===== config.mk =====
export PLATFORM = asap7
export DESIGN_NAME = seg7_scan
export DESIGN_NICKNAME = d
export VERILOG_FILES = /design/src/rtl/seg7_scan.sv
export SDC_FILE = /design/constraint.sdc
export NUM_CORES = 1
export LEC_CHECK = 0
export ABC_AREA = 1
export CAP_MARGIN = 20
export CELL_PAD_IN_SITES_DETAIL_PLACEMENT = 0
export CELL_PAD_IN_SITES_GLOBAL_PLACEMENT = 1
export CORE_MARGIN = 1
export CORE_UTILIZATION = 46
export CORNER = TC
export DETAILED_ROUTE_END_ITERATION = 12
export DONT_BUFFER_PORTS = 1
export PLACE_DENSITY_LB_ADDON = 0.15
export SLEW_MARGIN = 20
export SYNTH_ARGS = -nofsm -noshare
export SYNTH_HDL_FRONTEND = slang
export SYNTH_SLANG_ARGS = --single-unit

===== constraint.sdc =====
# times in ps, capacitances in fF
create_clock -name CLK -period 330 [get_ports CLK]
set_clock_uncertainty 5 [all_clocks]
set_input_delay 16.5 -clock CLK [delete_from_list [all_inputs] [get_ports CLK]]
set_output_delay 16.5 -clock CLK [all_outputs]
set_load 0.5 [all_outputs]

===== src/rtl/seg7_scan.sv =====
// seg7_scan: time-multiplexed scan controller for an 8-digit common-anode 7-segment display.
// Latency: all outputs are registered from the prescaler/index/shadow state, one cycle behind the counter.
// Backpressure: none; free-running scan. Inputs are sampled once per frame into shadow registers.
//
// Ports:
//   CLK   - system clock, rising edge
//   RST   - asynchronous active-high reset
//   DATA  - 8 packed nibbles, digit i = DATA[4i+3:4i], digit 0 rightmost
//   DOTS  - per-digit decimal point request
//   DIGEN - per-digit enable; a disabled digit stays dark
//   LZB   - leading-zero blanking enable
//   DIN   - nibble to the hex-to-segment decoder (always the current digit's value)
//   EN    - decoder enable, 0 blanks the segments
//   DOT   - decimal point request to the decoder
//   nAN   - active-low anode select, never more than one bit low
//   FRAME - one-cycle pulse marking the start of a new frame
module seg7_scan #(
  parameter int SCAN_DIV  = 50000,  // clock cycles per digit slot, >= 2
  parameter int BLANK_CYC = 500     // dead-time cycles at slot start, 1 <= BLANK_CYC < SCAN_DIV
) (
  input  logic        CLK,
  input  logic        RST,
  input  logic [31:0] DATA,
  input  logic [7:0]  DOTS,
  input  logic [7:0]  DIGEN,
  input  logic        LZB,
  output logic [3:0]  DIN,
  output logic        EN,
  output logic        DOT,
  output logic [7:0]  nAN,
  output logic        FRAME
);

  localparam int CW = (SCAN_DIV > 2) ? $clog2(SCAN_DIV) : 1;
  localparam logic [CW-1:0] CNT_MAX   = CW'(SCAN_DIV - 1);
  localparam logic [CW-1:0] BLANK_END = CW'(BLANK_CYC);

  // Prescaler and digit index
  logic [CW-1:0] cnt;
  logic [2:0]    idx;
  logic          first;

  // Per-frame snapshot of the inputs
  logic [31:0]   sdata;
  logic [7:0]    sdots;
  logic [7:0]    sdigen;
  logic          slzb;

  logic          wrap;       // last cycle of the current slot
  logic          frame_end;  // last cycle of slot 7
  logic          load;

  assign wrap      = (cnt == CNT_MAX);
  assign frame_end = wrap && (idx == 3'd7);
  // The very first frame after reset has no preceding wrap, so it is
  // snapshotted on the first cycle instead.
  assign load      = first | frame_end;

  // ---------------------------------------------------------------------
  // Prescaler / index
  // ---------------------------------------------------------------------
  always_ff @(posedge CLK or posedge RST) begin
    if (RST) begin
      cnt <= '0;
      idx <= 3'd0;
    end else if (wrap) begin
      cnt <= '0;
      idx <= idx + 3'd1;  // 7 wraps naturally to 0
    end else begin
      cnt <= cnt + 1'b1;
    end
  end

  // ---------------------------------------------------------------------
  // Snapshot registers
  // ---------------------------------------------------------------------
  always_ff @(posedge CLK or posedge RST) begin
    if (RST) begin
      first  <= 1'b1;
      sdata  <= '0;
      sdots  <= '0;
      sdigen <= '0;
      slzb   <= 1'b0;
    end else begin
      if (load) begin
        sdata  <= DATA;
        sdots  <= DOTS;
        sdigen <= DIGEN;
        slzb   <= LZB;
      end
      first <= 1'b0;
    end
  end

  // ---------------------------------------------------------------------
  // Leading-zero blanking
  // A digit is "blankable" if it is disabled, or it is a zero without a dot.
  // The blank chain runs from digit 7 downward and stops at the first
  // non-blankable digit; digit 0 is always kept so a value of 0 still shows.
  // ---------------------------------------------------------------------
  logic [7:0] zero;
  logic [7:0] lz;
  logic       chain;

  always_comb begin
    zero  = '0;
    lz    = '0;
    chain = slzb;
    for (int j = 0; j < 8; j++) begin
      zero[j] = ~sdigen[j] | ((sdata[4*j +: 4] == 4'd0) & ~sdots[j]);
    end
    for (int i = 7; i >= 1; i--) begin
      chain = chain & zero[i];
      lz[i] = chain;
    end
  end

  // ---------------------------------------------------------------------
  // Next-output decode for the current slot/phase
  // ---------------------------------------------------------------------
  logic [3:0] nib;
  logic       vis;
  logic       in_blank;
  logic [3:0] din_nxt;
  logic       en_nxt;
  logic       dot_nxt;
  logic [7:0] nan_nxt;

  assign nib      = sdata[{idx, 2'b00} +: 4];
  assign vis      = sdigen[idx] & ~lz[idx];
  assign in_blank = (cnt < BLANK_END);

  always_comb begin
    din_nxt = nib;  // the decoder input follows the digit even while dark
    en_nxt  = 1'b0;
    dot_nxt = 1'b0;
    nan_nxt = 8'hFF;
    if (!in_blank) begin
      en_nxt       = vis;
      dot_nxt      = vis & sdots[idx];
      nan_nxt[idx] = ~vis;
    end
  end

  // ---------------------------------------------------------------------
  // Output registers. A single index drives the anode decode, so at most
  // one anode can ever be low.
  // ---------------------------------------------------------------------
  always_ff @(posedge CLK or posedge RST) begin
    if (RST) begin
      DIN   <= 4'd0;
      EN    <= 1'b0;
      DOT   <= 1'b0;
      nAN   <= 8'hFF;
      FRAME <= 1'b0;
    end else begin
      DIN   <= din_nxt;
      EN    <= en_nxt;
      DOT   <= dot_nxt;
      nAN   <= nan_nxt;
      FRAME <= frame_end;
    end
  end

endmodule


### Word level (Yosys, flattened, before mapping)

Cells that the tools add are included.

| operators by class | value |
|---|---|
| muxes and demuxes | 12 |
| divide/modulo/power cells | 0 |
| shifts and indexed selects | 1 |
| order comparisons | 3 |
| add/subtract/negate cells | 2 |
| $mul | 0 |
| equal/unequal tests | 2 |
| bitwise operators | 42 |
| reduce and logical (&&, ||, !) cells | 9 |

Operators with widths:

| kind | count |
|---|---|
| $shiftx A32 B6 Y4 | 1 |
| $logic_not A4 Y1 | 7 |
| $add A16 B1 Y16 const B | 1 |
| $and A1 B1 Y1 | 16 |
| $eq A16 B16 Y1 const B | 1 |
| $lt A16 B9 Y1 const B | 1 |
| $mux W16 | 1 |
| $not A1 Y1 | 16 |
| $bmux W1 S3 | 3 |
| $mux W8 | 1 |
| $not A8 Y8 | 1 |
| $or A1 B1 Y1 | 8 |
| $or A8 B8 Y8 | 1 |
| $mux W1 | 6 |
| $lt A3 B4 Y1 const B | 1 |
| $add A3 B1 Y3 const B | 1 |
| $demux W1 S3 | 1 |
| $eq A3 B3 Y1 const B | 1 |
| $ge A3 B1 Y1 const B | 1 |
| $logic_and A1 B1 Y1 | 2 |

| storage, ports and cells | value |
|---|---|
| RAM bits | 0 |
| word-level logic and storage cells | 83 |
| bits in latches | 0 |
| input bits | 51 |
| output and inout bits | 15 |
| register bits | 84 |
| bits in read-only memories | 0 |
| memories | 0 |

### Longest topological paths before layout

| depth | value |
|---|---|
| word-level depth | 17 |
| depth in mapped cells | 9 |
| mapped depth without buffers | 8 |

### Worst setup path after synthesis

OpenSTA, ideal clock, no wires.

| path | value |
|---|---|
| path type | register -> register |
| from | register cnt[0] |
| to | register sdata[14] |
| buffers on the path | 2 |
| cell stages (with the launch flop) | 9 |
| library setup time | 28.6 ps |
| setup slack | 40.4 ps |
| data arrival time | 256.0 ps |
| period minus slack after synthesis | 289.6 ps |
| cells stage by stage | DFFASRHQNx1 NOR2x2 NAND3x2 INVx2 NAND3x1 OAI21x1 BUFx6f BUFx6f OAI21x1 |

| on the way | value |
|---|---|
| word-level cells in the longest chain between the ends | 3 |

RTL lines:

| element | line | text |
|---|---|---|
| from (decl) | 39 | `logic [CW-1:0] cnt;` |
| from (signal assigned) | 70 | `cnt <= cnt + 1'b1;` |
| $eq A16 B16 Y1 | 53 | `assign wrap = (cnt == CNT_MAX);` |
| $logic_and A1 B1 Y1 | 54 | `assign frame_end = wrap && (idx == 3'd7);` |
| $or A1 B1 Y1 | 57 | `assign load = first \| frame_end;` |
| to (signal assigned) | 80 | `sdata <= '0;` |
| to (signal assigned) | 86 | `sdata <= DATA;` |
| to (decl) | 44 | `logic [31:0] sdata;` |

No other way between the ends.
A chain may end at the register's enable or synchronous reset.

### Worst setup path in the final report

| path | value |
|---|---|
| from | register cnt[8] |
| to | register sdata[9] |

Same word-level chain as after synthesis.

==> flow_summary.ini <==
[clock_network]
cts_sinks = 84
tritoncts.num_buffers = 9
clkTransAtPathRegs_ps = 25
worstSkewPairLatency_ps = 66
cts_tree = done
cts_root_buf = BUFx4
cts.htree.levels = 3
cts_buffer_depth = 2

[layout]
layout-drive-gt1-share_pct = 37.5
final_cell_mix = 200 x BUFx2, 84 x DFFASRHQNx1, 84 x TIEHIx1
finish.net_count = 795
fin_cells = 835
diodes = 0
mostFrequentLayoutCell = BUFx2
post-route-cell-area_um2 = 89.9
area_delta_synth_final_pct = 37.0

[global_route]
grt_start_max_net_pins = 57
globalRoute.busiestLayer = M2
number_of_global_route_vias_before_repair = 4400
grt_util_m4_pct = 2.27
grt_overflow = 0
grt.m3_usage_pct = 17.0
global_route_wire_length_before_repair_um = 2110
grt_usage_pct = 8.55
grtUsagem2_pct = 19.5

[detailed_routing]
drt-initial-drc-count = 73
drt_pass1_iterations = 3
m3_wirelength_from_detailed_routing_um = 692
dr_total_vias = 4951
viasPerCell = 5.93
m4WireLength_um = 100
routed_wire_length_per_instance_um = 1.64
routedLengthm2_um = 529
final_antenna_net_count = 0
drt-total-wl_um = 1370
residual_drc = 0

[pwr]
power_leakage_nw = 64.2
power.density_nw_per_um2 = 6480
worst_ir_drop_vdd_mv = 2.74

[yosys]
post_synthesis_xor_xnor_area_fraction_pct = 1.95
synth_area_per_cell_um2 = 0.149
synth_seq_area_share_pct = 48.5
synth_top_flop_cell = DFFASRHQNx1
synth-compound-area-share_pct = 21.0
combinational_family_with_the_most_area_after_synthesis = simple AND/OR/NAND/NOR gates
yosys.area_share.adder_pct = 0
postSynth.asyncResetShare_pct = 100
synth-simple-area-share_pct = 21.5
synth_instances = 442
ys_warn_count = 1
ys_seq_elements = 84
synthesis.area_um2 = 65.7
synth.distinct_cells = 30

[worst_setup_path]
critical_path.startpoint_type = flip-flop
critical_path_cell_count = 9
rrSetupSlack_ps = 1
critical_path.top_delay_family = simple AND/OR/NAND/NOR gates
critical_path_peak_fanout = 56
regToRegStartpoint = cnt[8]
slowest_stage = DFFASRHQNx1
reg2reg_depth = 9
cp_slowest_stage_delay_ps = 72
type_of_the_worst_setup_path = flip-flop to flip-flop
critical_path.endpoint_type = flip-flop
crit_chain = NOR2x1 > NAND2x1 > NOR2x1 > NAND3x2 > OAI21x1 > BUFx24 > NAND2x1 > BUFx2 > OAI21x1
timing.critical_path.arrival_ps = 381
crit_buf_inv = 2
cp_data_required_time_ps = 383
regToRegEndpoint = sdata[9]

[timing]
setup_viol = 0
worst_slew_pin_slew_ps = 168
slew_violations = 0
setup_repair_after_global_routing_missed_its_margin = true
max_clock_freq_ghz = 3.04
timing.slew.headroom_pct = 47.5
report.final.hold_viol_count = 0
finalWorstPathRequiredPeriod_ps = 329
period_share_pct = 99.6

[floorplanning]
fp-row-count = 43
die-area_um2 = 194
area_inside_the_core_boundary_um2 = 138
floorplan.initialDensity_pct = 47.6
width_of_the_die_um = 13.9
boundaryPins = 66
dieHeight_um = 13.9

[placement]
dpl-instance-area_um2 = 71.6
io_buffer_count = 0
place.detailed.hpwl_um = 915
placed_cells_incl_taps = 603
routabilityCongestion = 0.534

[flow_run]
max_cap_viol = 0

[min_path]
worstHoldPathType = input port to async pin

[run_status]
status = completed
## cells by family (layout without fill, tap and decap cells)
| family | count (synthesis) | in the layout |
|---|---|---|
| simple gates | 149 | 149 |
| compound gates | 118 | 118 |
| flops | 84 | 84 |
| buf+inv | 81 | 305 |
| xor+xnor | 8 | 8 |
| other cells | 2 | 85 |
## synth_stat cells (all sizes together), types with 8 or more instances
| master | number | area share (%) |
|---|---|---|
| DFFASRHQN | 84 | 49 |
| NAND2 | 77 | 10 |
| OAI21 | 67 | 12 |
| INV | 60 | 4.1 |
| NOR2 | 30 | 4.1 |
| BUF | 21 | 2.8 |
| AOI21 | 18 | 3.2 |
| AO21 | 15 | 2.0 |
| AND2 | 11 | 1.5 |
| AND3 | 10 | 1.3 |
| NAND3 | 9 | 2.4 |
| XOR2 | 8 | 2.0 |
## registers in the layout, indices dropped and copies added, names as in the netlist
name / flops
idx: 3
FRAME: 1
sdots: 8
DIN: 4
first: 1
nAN: 8
sdata: 32
EN: 1
sdigen: 8
cnt: 16
DOT: 1
slzb: 1
## area by class of cell
class	instances	area (um2)
clock buffers	14	1.85
clock inverters	2	0.146
fillers	692	48.0
inverters	60	2.71
multi-input cells	275	29.6
flip-flops and latches	84	31.8
well taps	86	2.51
tie cells	85	3.72
repair buffers	229	17.6
## per-stage QoR
step	utilization [%]	TNS, ps	setup WS [ps]	hold slack, ps	power [mW]
global route	65.2	-12.1	-4.05	6.12	0.601
CTS	60.0	0	10.1	-36.5	0.567
finish	65.2	0	1.37	7.54	0.583
detailed placement	51.9	0	23.2	19.2	0.337
floorplan	-	0	40.4	18.4	0.327
global placement	51.9	0	29.5	18.9	0.336
## repair_timing
action,CTS,global route
resized for setup,0,7
hold buffers,126,75
setup buffers,0,15
endpoints found under the setup margin,0,38
hold endpoints to repair,94,25
## worst register-to-register path: cells and delay by family (launching register included)
kind / cells / stage delay [ps]
buffers and inverters: 2 / 61
AO/OA/AOI/OAI: 2 / 34
AND/OR/NAND/NOR: 5 / 151
flip-flops: 1 / 72
## routing by layer
layer,share of wire (%),vias to the layer above
M6,0,0
M5,3.6,0
M7,0,-
M2,39,2746
M4,7.3,43
M3,50,222
M1,-,1940
## power by group
| group | total (mW) | leakage [nW] | internal (mW) | switching (mW) |
|---|---|---|---|---|
| logic | 0.112 | 47.3 | 0.0554 | 0.0569 |
| clock network | 0.208 | 2.56 | 0.107 | 0.101 |
| registers | 0.262 | 14.4 | 0.241 | 0.0216 |
| total | 0.583 | 64.2 | 0.403 | 0.180 |
## how the worst max path moves through the flow
stage                     startpoint  slack, ps        end
after floorplan               cnt[0]         40  sdata[14]
after global placement        idx[1]         30     nAN[2]
after detailed placement      cnt[0]         23  sdata[21]
after CTS                     cnt[0]         10  sdata[29]
after global routing          cnt[5]         -4   sdata[6]
final                         cnt[8]          1   sdata[9]
(Power assumes the default switching activity.)
